==> config.mk <==
export PLATFORM = ihp-sg13g2
export DESIGN_NAME = alu_cmd_sequencer
export DESIGN_NICKNAME = d
export VERILOG_FILES = /design/src/rtl/alu_cmd_sequencer.sv
export SDC_FILE = /design/constraint.sdc
export NUM_CORES = 1
export LEC_CHECK = 0
export ABC_CLOCK_PERIOD_IN_PS = 2800
export BUFFER_PORTS_ARGS = -buffer_cell sg13g2_buf_2
export CAP_MARGIN = 20
export CORE_ASPECT_RATIO = 0.6
export CORE_MARGIN = 20
export CORE_UTILIZATION = 61
export DETAILED_ROUTE_END_ITERATION = 12
export PLACE_DENSITY = 0.86
export SLEW_MARGIN = 20
export SYNTH_ARGS = -nofsm -noshare
export SYNTH_HDL_FRONTEND = slang
export SYNTH_SLANG_ARGS = --single-unit
==> constraint.sdc <==
create_clock -name clk -period 2.8 [get_ports clk]
set_clock_uncertainty 0.2 [all_clocks]
set_input_delay 0 -clock clk [delete_from_list [all_inputs] [get_ports clk]]
set_output_delay 0 -clock clk [all_outputs]
set_load 0.01 [all_outputs]
==> src/rtl/alu_cmd_sequencer.sv <==
// ============================================================================
//  Module      : alu_cmd_sequencer
//  Description : Initiator-side controller for an 8-bit combinational ALU.
//                Queues {A, B, Sel} commands in a small FIFO and issues them
//                one at a time on registered ALU drive lines. Each ALU result
//                is captured and returned on a valid/ready response port
//                with carry, divide-by-zero and select echo.
//  Revision    : 1.0 - initial release
// ============================================================================
`default_nettype none

module alu_cmd_sequencer #(
  parameter int DEPTH = 4,
  parameter int CNT_W = 3
) (
  input  logic             clk,
  input  logic             rst_n,
  // command port
  input  logic             i_cmd_valid,
  output logic             o_cmd_ready,
  input  logic [7:0]       i_cmd_a,
  input  logic [7:0]       i_cmd_b,
  input  logic [3:0]       i_cmd_sel,
  // ALU drive / return
  output logic [7:0]       o_alu_a,
  output logic [7:0]       o_alu_b,
  output logic [3:0]       o_alu_sel,
  input  logic [7:0]       i_alu_out,
  input  logic             i_alu_carry,
  // response port
  output logic             o_rsp_valid,
  input  logic             i_rsp_ready,
  output logic [7:0]       o_rsp_data,
  output logic             o_rsp_carry,
  output logic             o_rsp_dz,
  output logic [3:0]       o_rsp_sel,
  // status
  output logic [CNT_W-1:0] o_cmd_count
);

  localparam int PTR_W = (DEPTH > 1) ? $clog2(DEPTH) : 1;

  localparam logic [3:0] c_SEL_ADD = 4'b0000;
  localparam logic [3:0] c_SEL_DIV = 4'b0011;

  typedef enum logic [1:0] {
    S_IDLE = 2'd0,
    S_EXEC = 2'd1,
    S_RESP = 2'd2
  } state_t;

  // FIFO entry layout: {sel, b, a}
  logic [19:0]      r_mem [DEPTH];
  logic [PTR_W-1:0] r_wr_ptr;
  logic [PTR_W-1:0] r_rd_ptr;
  logic [CNT_W-1:0] r_count;

  state_t           r_state;
  logic [7:0]       r_alu_a;
  logic [7:0]       r_alu_b;
  logic [3:0]       r_alu_sel;
  logic             r_rsp_valid;
  logic [7:0]       r_rsp_data;
  logic             r_rsp_carry;
  logic             r_rsp_dz;
  logic [3:0]       r_rsp_sel;

  logic             w_not_full;
  logic             w_not_empty;
  logic             w_push;
  logic             w_pop;
  logic             w_rsp_hs;
  logic             w_dz;
  logic [19:0]      w_head;

  // Ready is derived from registered occupancy only, so a full FIFO never
  // accepts a push even when a pop happens in the same cycle.
  assign w_not_full  = (r_count < CNT_W'(DEPTH));
  assign w_not_empty = (r_count != '0);
  assign w_push      = i_cmd_valid && w_not_full;
  assign w_rsp_hs    = r_rsp_valid && i_rsp_ready;
  // A new command is pulled either from IDLE or straight out of a completed
  // response handshake, which gives back-to-back 2-cycle issue.
  assign w_pop       = w_not_empty &&
                       ((r_state == S_IDLE) || ((r_state == S_RESP) && w_rsp_hs));
  assign w_head      = r_mem[r_rd_ptr];
  // Divide by zero is decided from the issued operands; ALU output is ignored.
  assign w_dz        = (r_alu_sel == c_SEL_DIV) && (r_alu_b == 8'h00);

  // FIFO storage write; contents need no reset since occupancy gates reads.
  always_ff @(posedge clk) begin
    if (w_push) begin
      r_mem[r_wr_ptr] <= {i_cmd_sel, i_cmd_b, i_cmd_a};
    end
  end

  // FIFO pointers (wrap naturally modulo DEPTH) and occupancy counter.
  always_ff @(posedge clk or negedge rst_n) begin
    if (!rst_n) begin
      r_wr_ptr <= '0;
      r_rd_ptr <= '0;
      r_count  <= '0;
    end else begin
      if (w_push) begin
        r_wr_ptr <= r_wr_ptr + PTR_W'(1);
      end
      if (w_pop) begin
        r_rd_ptr <= r_rd_ptr + PTR_W'(1);
      end
      if (w_push && !w_pop) begin
        r_count <= r_count + CNT_W'(1);
      end else if (w_pop && !w_push) begin
        r_count <= r_count - CNT_W'(1);
      end
    end
  end

  // Issue/capture FSM with registered ALU drive and response outputs.
  always_ff @(posedge clk or negedge rst_n) begin
    if (!rst_n) begin
      r_state     <= S_IDLE;
      r_alu_a     <= '0;
      r_alu_b     <= '0;
      r_alu_sel   <= '0;
      r_rsp_valid <= 1'b0;
      r_rsp_data  <= '0;
      r_rsp_carry <= 1'b0;
      r_rsp_dz    <= 1'b0;
      r_rsp_sel   <= '0;
    end else begin
      case (r_state)
        S_IDLE: begin
          if (w_pop) begin
            {r_alu_sel, r_alu_b, r_alu_a} <= w_head;
            r_state <= S_EXEC;
          end
        end
        S_EXEC: begin
          r_rsp_data  <= w_dz ? 8'hFF : i_alu_out;
          r_rsp_carry <= i_alu_carry && (r_alu_sel == c_SEL_ADD);
          r_rsp_dz    <= w_dz;
          r_rsp_sel   <= r_alu_sel;
          r_rsp_valid <= 1'b1;
          r_state     <= S_RESP;
        end
        S_RESP: begin
          if (w_rsp_hs) begin
            r_rsp_valid <= 1'b0;
            if (w_pop) begin
              {r_alu_sel, r_alu_b, r_alu_a} <= w_head;
              r_state <= S_EXEC;
            end else begin
              r_state <= S_IDLE;
            end
          end
        end
        default: begin
          r_state <= S_IDLE;
        end
      endcase
    end
  end

  assign o_cmd_ready = w_not_full;
  assign o_cmd_count = r_count;
  assign o_alu_a     = r_alu_a;
  assign o_alu_b     = r_alu_b;
  assign o_alu_sel   = r_alu_sel;
  assign o_rsp_valid = r_rsp_valid;
  assign o_rsp_data  = r_rsp_data;
  assign o_rsp_carry = r_rsp_carry;
  assign o_rsp_dz    = r_rsp_dz;
  assign o_rsp_sel   = r_rsp_sel;

endmodule

`default_nettype wire

-- Yosys cells after proc, flatten, opt, wreduce, memory -nomap -nowiden
Memories as Yosys holds them, arrays and structs flattened.
Index checks and enable logic that the tools add are counted.
- output and inout port bits: 39
- bits in registers: 44
- bits in writable memories: 80
- memories kept: 1
- reductions and logical operators: 21
- order comparisons: 1
- muxes and demuxes: 20
- equal/unequal tests: 5
- $add $sub $neg: 4
- memory list (name ; depth ; bits a word ; rd ports ; clocked after memory_dff ; write ports ; line ; source):
    r_mem ; 4 ; 20 ; 1 ; 0 ; 1 ; 53 ; logic [19:0] r_mem [DEPTH];
- operators with widths (kind ; count):
    8-bit 2-to-1 mux ; 5
    8-bit one-hot mux with 2 select lines ; 2
    1-bit logical AND ; 8
    8-bit zero test ; 1
    4-bit 2-to-1 mux ; 2
    4-bit one-hot mux with 2 select lines ; 1
    3-bit 2-to-1 mux ; 2
    2-bit one-hot mux with 3 select lines ; 1
    2-bit AND reduction ; 3
    2-bit nonzero test ; 3
    2-bit by 1-bit adder with 2-bit output (second input constant) ; 2
    4-bit by 2-bit equality test with 1-bit output (second input constant) ; 1
    4-bit zero test ; 1
    1-bit 2-to-1 mux ; 4
    2-bit 2-to-1 mux ; 2
    2-bit != test (second input constant) ; 2
    3-bit by 1-bit adder with 3-bit output (second input constant) ; 1
    3-bit < comparator (second input constant) ; 1
    3-bit nonzero test ; 1
    3-bit by 1-bit subtractor with 3-bit output (second input constant) ; 1
    2-bit by 1-bit equality test with 1-bit output (second input constant) ; 1
    2-bit equality test (second input constant) ; 1
    1-bit zero test ; 2
    2-bit zero test ; 1
    other kinds (2) ; 2

-- Longest topological paths before layout
Gate-level depths: netlist of run 1.
- word-level depth: 7
- gate-level depth with buffers: 6
- depth with buffers taken out: 4

-- Worst setup path after synthesis of run 1
Ideal clock, no wire load.
- path kind: reg2reg
- start point: register r_count[2], in the netlist o_cmd_count[2]
- end point: register r_alu_b[2], in the netlist o_alu_b[2]
- stages on the path, launching flop included: 6
- data arrival time: 0.865 ns
- library setup time: 0.122 ns
- buffers on the path: 2
- clock period less this slack: 1.187 ns
- slack: 1.613 ns
- data required time: 2.478 ns
- cells stage by stage: dfrbpq_1 > inv_1 > a221oi_1 > buf_4 > buf_16 > mux2_1
- longest elaborated chain between the ends: 5
- ends and longest elaborated chain (element ; line ; source):
    from (decl) ; 56 ; logic [CNT_W-1:0] r_count;
    from (signal assigned) ; 111 ; r_count <= r_count + CNT_W'(1);
    from (signal assigned) ; 113 ; r_count <= r_count - CNT_W'(1);
    3-bit nonzero test (*) ; 79 ; assign w_not_empty = (r_count != '0);
    1-bit logical AND (*) ; 84 ; assign w_pop = w_not_empty &&
    8-bit 2-to-1 mux (*) ; -- ;
    8-bit 2-to-1 mux ; -- ;
    8-bit one-hot mux with 2 select lines (*) ; -- ;
    to (signal assigned) ; 134 ; {r_alu_sel, r_alu_b, r_alu_a} <= w_head;
    to (signal assigned) ; 150 ; {r_alu_sel, r_alu_b, r_alu_a} <= w_head;
    to (decl) ; 60 ; logic [7:0] r_alu_b;
Mark *: on every way between the ends. The rest lies on a longest branch, timed or not. The select of a mux whose other input is x is not followed.
A chain may end at the register's enable or synchronous reset.

-- Worst setup path in the final report of run 1
- start point: register r_count[2], in the netlist o_cmd_count[2]
- end point: memory r_mem[0][9]
- longest elaborated chain between the ends: 4
- ends and longest elaborated chain (element ; line ; source):
    3-bit < comparator ; 78 ; assign w_not_full = (r_count < CNT_W'(DEPTH));
    1-bit logical AND ; 80 ; assign w_push = i_cmd_valid && w_not_full;
    1-bit 2-to-1 mux ; 92 ; if (w_push) begin
    1-bit 2-to-1 mux (not written as such) ; 93 ; r_mem[r_wr_ptr] <= {i_cmd_sel, i_cmd_b, i_cmd_a};
    to (decl) ; 53 ;
Every way passes these cells.

==> reports/summary.txt, run 1 <==
status = finished, violations left
violated checks = fanout limit
Setup-failing EPs final = 0
RSZ-0062 raised after global routing = no
CTS buffer count = 49
Seq cells post-synth = 124
gr ovfl total = 0
Buffers on Ports = 71
Antenna diodes = 0
share of the synthesized area in the top cell type = 0.615
Routed WL = 19.9 mm
Primary FF master, synth = dfrbpq_1
antenna violations before repair = 0
deepest clock path buffer count = 3
Area Overhead vs Synth = 31.8%
clk slew on worst S/H paths = 0.02 ns
FMAX = 0.557 GHz
CTS tree = done
vias = 3,587
root buf cell = buf_8
CP max-delay cell = nor3_2
num rows = 25
Max Transition Viols Final = 0
# Post-CTS Setup Buffers = 0
top cells by area, synth = dfrbpq_1 (61%), mux2_1 (19%), mux4_1 (7.7%)
Die Y = 139 um
PD cells = 623 nW/um^2
starting density of the core = 0.637
area leader, netlist = dfrbpq_1
max cap viols = 0
via density per instance = 6.01
final antenna-violating net count = 0
IO Count = 72
DR WL/cell = 33.4 um
crit path buf inv count = 3
TritonCTS Sinks = 124
Worst setup EP type = flop
Final Hold Viols = 0
pre-CTS setup slack = 1.07 ns
CP cell instances = nor2b_2 > inv_2 > nor3_2 > buf_1 > buf_1 > mux2_1
Peak VDD IR = 5.17 mV
Synth top cells by count = dfrbpq_1 (124), mux2_1 (103), mux4_1 (20), inv_1 (14), buf_8 (11)
vias in the first global route = 3,839
critical path arrival = 1.83 ns
Slew @ Worst Pin = 0.416 ns
most common cell in the synthesized netlist = dfrbpq_1
syn_area_per_cell = 28.3 um^2
post-route setup TNS = 0 ns
DRT Pass-1 Iters = 4
core area = 15,500 um^2
Final Util = 0.840
n_taps = 0
family with the most delay on the worst path = simple AND/OR/NAND/NOR gates
kind of critical path = flop to flop
Die Wd = 204 um
Max stage delay on crit path = 0.33 ns
first-pass GRT wire length = 29.7 mm
CP Data Required Time = 2.84 ns
post-layout min period = 1.80 ns
H-tree levels = 5
leakage = 291 nW
WHS = 0.0201 ns
Worst Setup Start Kind = flop
share of cells above drive strength 1 = 0.216
Mapped Cells = 349
Ys Warns = 1
DR DRC count = 0
largest net degree at the start of global routing = 17
total track usage = 0.0939
Post-layout nets = 628
Worst Hold Class = input port to async pin
sequential-to-total area share from yosys stat = 0.615
cell repeated most along the worst path = buf_1
max-fanout violation count = 1
final setup margin = 1.00 ns
GPL Wtd Cong = 0.514
Die Footprint = 28,300 um^2
Cell variety after synth = 31
worst-path fanout max = 7
Relative slew margins = 0.834
Final Cycle Share = 0.641
half-perimeter wire length after placement = 12.9 mm
Post-Syn Area = 9880 um^2
Iter 0 DRT Violations = 204
Post-CTS Resized = 0
Clk Latency, worst-skew pair = 0.37 ns
## per-stage QoR
step           instance area (um^2)  total power [W]  cells
5_1_grt                       13000          0.00839    597
3_3_place_gp                  10900          0.00556    505
3_5_place_dp                  10900          0.00565    505
2_1_floorplan                 10500          0.00523    428
6_report                      13000          0.00812    597
4_1_cts                       13000          0.00810    594
## kinds of logic after synthesis
family,synth area share
AO/OA/AOI/OAI,0.0189
flip-flops,0.615
multiplexers,0.266
buffers and inverters,0.0549
XOR/XNOR,0.00881
other,0.000734
AND/OR/NAND/NOR,0.0360
## timing repair
action / 4_1_cts / 5_1_grt
hold buffers: 36 / 3
endpoints found under the hold margin: 120 / 4
setup endpoints to repair: 0 / 0
## layout by cell type (no fill, tap or decap), types with 8 or more instances in the layout
cell,count
buf_1,29
mux2_1,103
a22oi_1,8
mux4_1,20
buf_2,72
tiehi,80
buf_16,16
dlygate4sd3_1,39
buf_8,33
inv_1,18
nor2_1,10
dfrbpq_1,124
## area by class of cell
cell class	count	area (um^2)
repair buffers	140	1500
tie cells	80	581
flip-flops and latches	124	6070
inverters	15	83.5
multi-input cells	185	3260
clock inverters	4	21.8
clock buffers	49	1500
fillers	438	2490
## where the power goes
group	internal [W]	switching [W]	total, W
Combinational	0.00108	0.000722	0.00181
Sequential	0.00356	0.000386	0.00394
Clock	0.00169	0.000672	0.00237
## layer usage
layer | wire, um | up-vias | share of wire | GRT usage
Metal5 | 10 | - | 0.00050 | 0
Metal4 | 519 | 2 | 0.026 | 0.00235
Metal3 | 8500 | 82 | 0.43 | 0.146
Metal2 | 10900 | 1704 | 0.55 | 0.238
Metal1 | - | 1799 | - | -
## worst paths after layout
check	start	endpoint	depth (start not counted)	slack, ns
min in group clk	i_cmd_b[3]	r_mem[1][11]	3	0.03
max in group asynchronous	rst_n	r_rd_ptr[0]	5	1.53
max	o_cmd_count[2]	r_mem[0][9]	6	1.00
min reg2reg	o_rsp_dz	o_rsp_dz	2	0.08
min	rst_n	r_state[1]	2	0.02
max reg2reg	o_cmd_count[2]	r_mem[0][9]	6	1.00
## sequential cells by signal, indices dropped and copies added, names as in the netlist
signal / flops
o_cmd_count: 3
o_rsp_valid: 1
o_alu_a: 8
o_alu_b: 8
r_rd_ptr: 2
r_mem: 80
r_state: 2
o_rsp_data: 8
o_rsp_dz: 1
r_wr_ptr: 2
o_alu_sel: 4
o_rsp_sel: 4
o_rsp_carry: 1
Note: power is estimated with default switching activity, not from simulation.
==> run 2, diff against run 1 <==
--- a/config.mk
+++ b/config.mk
@@ -5,14 +5,15 @@
 export SDC_FILE = /design/constraint.sdc
 export NUM_CORES = 1
 export LEC_CHECK = 0
-export ABC_CLOCK_PERIOD_IN_PS = 2800
+export ABC_AREA = 1
+export ABC_CLOCK_PERIOD_IN_PS = 1450
 export BUFFER_PORTS_ARGS = -buffer_cell sg13g2_buf_2
 export CAP_MARGIN = 20
 export CORE_ASPECT_RATIO = 0.6
 export CORE_MARGIN = 20
-export CORE_UTILIZATION = 61
+export CORE_UTILIZATION = 52
 export DETAILED_ROUTE_END_ITERATION = 12
-export PLACE_DENSITY = 0.86
+export PLACE_DENSITY = 0.78
 export SLEW_MARGIN = 20
 export SYNTH_ARGS = -nofsm -noshare
 export SYNTH_HDL_FRONTEND = slang
==> constraint.sdc (replaced) <==
create_clock -name clk -period 1.45 [get_ports clk]
set_clock_uncertainty 0.2 [all_clocks]
set_input_delay 0 -clock clk [delete_from_list [all_inputs] [get_ports clk]]
set_output_delay 0 -clock clk [all_outputs]
set_load 0.01 [all_outputs]
==> reports/summary.txt, run 2 <==
DR DRC count = 0
IO Count = 72
CTS buffer count = 49
Worst setup EP type = flop
sequential-to-total area share from yosys stat = 0.588
Synth top cells by count = o21ai_1 (153), dfrbpq_1 (124), inv_1 (73), nand2_1 (55), nand2_2 (44)
r2r startpoint = o_cmd_count[2]
DR WL/cell = 25.5 um
Die Y = 149 um
placed instance area = 11,600 um^2
RSZ-0062 raised after global routing = yes
Buffers on Ports = 71
half-perimeter wire length after placement = 14.8 mm
Slew @ Worst Pin = 0.268 ns
Seq cells post-synth = 124
syn_area_per_cell = 17.4 um^2
CTS tree = done
clk slew on worst S/H paths = 0.02 ns
final antenna-violating net count = 0
Setup-failing EPs final = 0
FF-to-FF End = r_mem[1][5]
Worst Setup Start Kind = flop
Worst Hold Class = input port to flop
most common cell in the synthesized netlist = o21ai_1
commonest cells after routing, fill and taps aside = o21ai_1 (153), dfrbpq_1 (123), buf_2 (86)
max-fanout violation count = 1
Final Hold Viols = 0
share of the synthesized area in the top cell type = 0.588
H-tree levels = 5
Iter 0 DRT Violations = 319
WL Metal3 = 10.1 mm
TritonCTS Sinks = 124
vias = 4,974
Primary FF master, synth = dfrbpq_1
starting density of the core = 0.538
gr ovfl total = 0
Routed WL = 22.3 mm
Largest register FFs = 80
critical path arrival = 1.41 ns
Sequential Power Share = 0.464
Post-layout nets = 906
area of the multi-input gates = 3290 um^2
Antenna diodes = 0
DRT Pass-1 Iters = 4
deepest clock path buffer count = 3
Relative slew margins = 0.893
share of cells above drive strength 1 = 0.225
Clk Latency, worst-skew pair = 0.37 ns
Die Wd = 222 um
combinational power share = 0.253
Metal4 WL = 741 um
root buf cell = buf_8
total power = 0.0163 W
antenna violations before repair = 0
max cap viols = 0
violated checks = fanout limit
via density per instance = 5.68
GPL Wtd Cong = 0.490
vias in the first global route = 5,090
Internal Power = 0.0118 W
R2R depth = 6
Ys Warns = 1
clock share of power = 0.282
Peak VDD IR = 18.4 mV
post-layout min period = 1.36 ns
hold endpoint = r_state[1]
top cells by area, synth = dfrbpq_1 (59%), o21ai_1 (13%), nand2_2 (4.6%)
worst-path fanout max = 8
Max Transition Viols Final = 0
PD cells = 1170 nW/um^2
Area Overhead vs Synth = 34.3%
Psw = 0.00443 W
fillers = 815
hold path depth = 5
first-pass GRT wire length = 34.7 mm
total track usage = 0.0920
hold wc startpoint = i_rsp_ready
core area = 19,200 um^2
Mapped Cells = 592
FMAX = 0.737 GHz
status = finished, violations left
leakage = 457 nW
num rows = 28
r2r setup slk = 0.09 ns
CP Data Required Time = 1.50 ns
n_taps = 0
largest net degree at the start of global routing = 17
Routed Metal2 length = 11.5 mm
commonest non-fill, non-tap cell in the layout = o21ai_1
sequential cell area = 6080 um^2
area leader, netlist = dfrbpq_1
Post-Syn Area = 10,300 um^2
Post-Layout Inst Area = 13,900 um^2
Die Footprint = 33,100 um^2
Top reg by flops = r_mem
kind of critical path = flop to flop
Net Sw Frac = 0.272
Final Cycle Share = 0.936
Cell variety after synth = 23
run 2: cell count changes after synthesis, moves of 18 or more:
cell     change
inv_1       +59
nor2_1      +18
nand2_2     +42
nand2_1     +48
o21ai_1    +148
mux2_1      -91
a21oi_1     +26
mux4_1      -20
run 2: metal layers:
layer | GRT usage | share of wire | up-vias
Metal4 | 0.00300 | 0.033 | 0
Metal2 | 0.223 | 0.52 | 2318
Metal5 | 0 | 0 | -
Metal3 | 0.150 | 0.45 | 127
Metal1 | - | - | 2529
run 2: power by group through the flow:
| stage | Sequential [W] | Clock [W] | Combinational [W] |
|---|---|---|---|
| detailed placement | 0.00752 | 0 | 0.00384 |
| finish | 0.00755 | 0.00460 | 0.00413 |
| global route | 0.00765 | 0.00478 | 0.00457 |
| global placement | 0.00747 | 0 | 0.00369 |
| CTS | 0.00750 | 0.00458 | 0.00400 |
| floorplan | 0.00744 | 0 | 0.00265 |
run 2: cells by family (layout without fill, tap and decap cells):
family / Yosys count / after routing / share of synthesized area
compound gates: 192 / 192 / 0.171
simple gates: 142 / 142 / 0.119
flops: 124 / 124 / 0.588
buf+inv: 116 / 320 / 0.0928
mux: 12 / 12 / 0.0211
xor+xnor: 5 / 5 / 0.00703
other cells: 1 / 80 / 0.000703
run 2: repair_timing:
action / in CTS / in global routing
setup buffers: 0 / 3
resized for setup: 0 / 2
endpoints found under the hold margin: 145 / 0
setup endpoints to repair: 0 / 8
hold buffers: 41 / 0
run 2: worst max path at each step:
| stage | start | to | depth (start not counted) |
|---|---|---|---|
| global route | o_cmd_count[0] | o_cmd_count[2] | 9 |
| CTS | o_cmd_count[2] | r_mem[1][5] | 6 |
| global placement | o_cmd_count[2] | r_mem[3][0] | 5 |
| finish | o_cmd_count[2] | r_mem[1][5] | 6 |
| detailed placement | o_cmd_count[0] | o_cmd_count[2] | 9 |
| floorplan | o_cmd_count[0] | o_alu_sel[0] | 7 |
run 2: layout make-up:
type                    count  share of cell area
repair buffers            187               0.140
flip-flops and latches    124               0.438
tie cells                  80              0.0419
clock buffers              49               0.108
inverters                  80              0.0328
clock inverters             4             0.00157
multi-input cells         351               0.237
run 2: per-stage QoR:
step / util / hold WS, ns / instances / TNS, ns / setup WS, ns
2_1_floorplan: - / -0.103 / 671 / 0 / 0.270
3_3_place_gp: 0.606 / -0.0314 / 778 / 0 / 0.138
3_5_place_dp: 0.606 / -0.0303 / 778 / 0 / 0.0826
4_1_cts: 0.721 / 0.0216 / 872 / 0 / 0.0503
5_1_grt: 0.722 / 0.0298 / 875 / -0.00152 / -0.00152
6_report: 0.722 / 0.0296 / 875 / 0 / 0.0932
run 2: worst max-delay path: stages (launching register included):
cell and delay (ns):
dfrbpq_2 0.20, nor2_2 0.14, nand3_1 0.12, buf_4 0.12, nand2_1 0.04, o21ai_1 0.04, dlygate4sd3_1 0.38
==> run 3, diff against run 2 <==
--- a/config.mk
+++ b/config.mk
@@ -7,7 +7,7 @@
 export LEC_CHECK = 0
 export ABC_AREA = 1
 export ABC_CLOCK_PERIOD_IN_PS = 1450
-export BUFFER_PORTS_ARGS = -buffer_cell sg13g2_buf_2
+export BUFFER_PORTS_ARGS = -buffer_cell sg13g2_buf_4
 export CAP_MARGIN = 20
 export CORE_ASPECT_RATIO = 0.6
 export CORE_MARGIN = 20
==> reports/summary.txt, run 3 (synthesized netlist as in run 2, its figures left out) <==
status = finished, violations left
violated checks = fanout limit
largest net degree at the start of global routing = 17
root buf cell = buf_8
Clk Latency, worst-skew pair = 0.37 ns
post-layout min period = 1.33 ns
Final Cycle Share = 0.915
cell repeated most along the worst path = nor2_2
Die Wd = 222 um
Worst Setup Start Kind = flop
DRT Pass-1 Iters = 4
starting density of the core = 0.538
family with the most delay on the worst path = simple AND/OR/NAND/NOR gates
deepest clock path buffer count = 3
vias = 4,888
TritonCTS Sinks = 124
Slew @ Worst Pin = 0.251 ns
Max stage delay on crit path = 0.22 ns
Buffers on Ports = 71
Psw = 0.00442 W
clk slew on worst S/H paths = 0.02 ns
PD cells = 1160 nW/um^2
sequential cell area = 6070 um^2
worst-path fanout max = 7
combinational power share = 0.259
Final Hold Viols = 0
crit path buf inv count = 2
critical path arrival = 1.35 ns
CP max-delay cell = dfrbpq_1
n_taps = 0
H-tree levels = 5
Top reg by flops = r_mem
max-fanout violation count = 1
CP Data Required Time = 1.48 ns
Die Footprint = 33,100 um^2
share of cells above drive strength 1 = 0.218
CTS buffer count = 49
first-pass GRT wire length = 34.3 mm
half-perimeter wire length after placement = 15.5 mm
Routed WL = 22.4 mm
commonest cells after routing, fill and taps aside = o21ai_1 (153), dfrbpq_1 (124), tiehi (80)
Worst Hold Class = input port to flop
total track usage = 0.0908
Final Util = 0.740
leakage = 448 nW
DR DRC count = 0
RSZ-0062 raised after global routing = no
max cap viols = 0
Relative slew margins = 0.900
Routed Metal2 length = 11.6 mm
Area Overhead vs Synth = 37.6%
FMAX = 0.754 GHz
Post-layout nets = 901
commonest non-fill, non-tap cell in the layout = o21ai_1
CP cell instances = nor2_2 > inv_4 > nor2_2 > nand2_2 > buf_1 > o21ai_1
Net Sw Frac = 0.269
Max Transition Viols Final = 0
clock share of power = 0.280
area of the multi-input gates = 3290 um^2
r2r setup slk = 0.12 ns
Worst setup EP type = flop
GPL Wtd Cong = 0.491
IO Count = 72
WL Metal3 = 9.97 mm
via density per instance = 5.62
vias in the first global route = 5,051
Antenna diodes = 0
antenna violations before repair = 0
post-route setup TNS = 0 ns
gr ovfl total = 0
Metal4 WL = 814 um
core area = 19,200 um^2
Internal Power = 0.0120 W
DR WL/cell = 25.7 um
Setup-failing EPs final = 0
Largest register FFs = 80
kind of critical path = flop to flop
Die Y = 149 um
Iter 0 DRT Violations = 312
CTS tree = done
final antenna-violating net count = 0
Sequential Power Share = 0.461
fillers = 788
Peak VDD IR = 19.8 mV
num rows = 28
## run 3: cell types whose count changed in the layout (fill, tap and decap cells not counted), sizes merged
cell,delta
buf,-6
dlygate4sd3,+1
## run 3: through the flow
step | area (um^2) | total power [W] | worst slack (ns) | hold slack [ns] | instances
after global placement | 12000 | 0.0114 | 0.183 | -0.0327 | 774
after floorplan | 10900 | 0.0101 | 0.270 | -0.103 | 671
after CTS | 14200 | 0.0163 | 0.0982 | 0.00523 | 868
final | 14200 | 0.0164 | 0.124 | 0.0605 | 870
after global routing | 14200 | 0.0172 | 0.0153 | 0.0461 | 870
after detailed placement | 12000 | 0.0116 | 0.118 | -0.0285 | 774
## run 3: routing by layer
layer | share of wire | global-route usage
Metal2 | 0.52 | 0.223
Metal3 | 0.45 | 0.147
Metal4 | 0.036 | 0.00313
Metal5 | 0.000089 | 0
## run 3: timing repair
item	CTS	global route
setup endpoints to repair	0	13
gates resized for setup	0	1
hold buffers	41	1
setup buffers	0	1
endpoints found under the hold margin	160	1
## run 3: cell type report
type | instances | area share
clock buffers | 49 | 0.106
repair buffers | 182 | 0.161
clock inverters | 4 | 0.00153
flip-flops and latches | 124 | 0.427
multi-input cells | 351 | 0.231
tie cells | 80 | 0.0409
inverters | 80 | 0.0320
## run 3: final timing paths
path | from | to | depth (start not counted)
worst min register to register | r_state[0] | r_state[1] | 1
min in group asynchronous | rst_n | o_rsp_data[1] | 3
worst max register to register | o_cmd_count[2] | r_mem[2][9] | 6
worst max-delay path | o_cmd_count[2] | r_mem[2][9] | 6
max in group asynchronous | rst_n | o_cmd_count[2] | 3
worst min-delay path | i_cmd_a[6] | r_mem[2][6] | 4
## run 3: power groups by stage
stage	Combinational, W	Clock [W]	Sequential, W
floorplan	0.00265	0	0.00744
global placement	0.00390	0	0.00750
detailed placement	0.00408	0	0.00756
CTS	0.00419	0.00459	0.00755
global route	0.00473	0.00480	0.00767
finish	0.00426	0.00461	0.00757
## run 3: worst min-delay path: stages
cell,delay [ns]
dlygate4sd3_1,0.36
buf_4,0.07
inv_1,0.07
o21ai_1,0.08
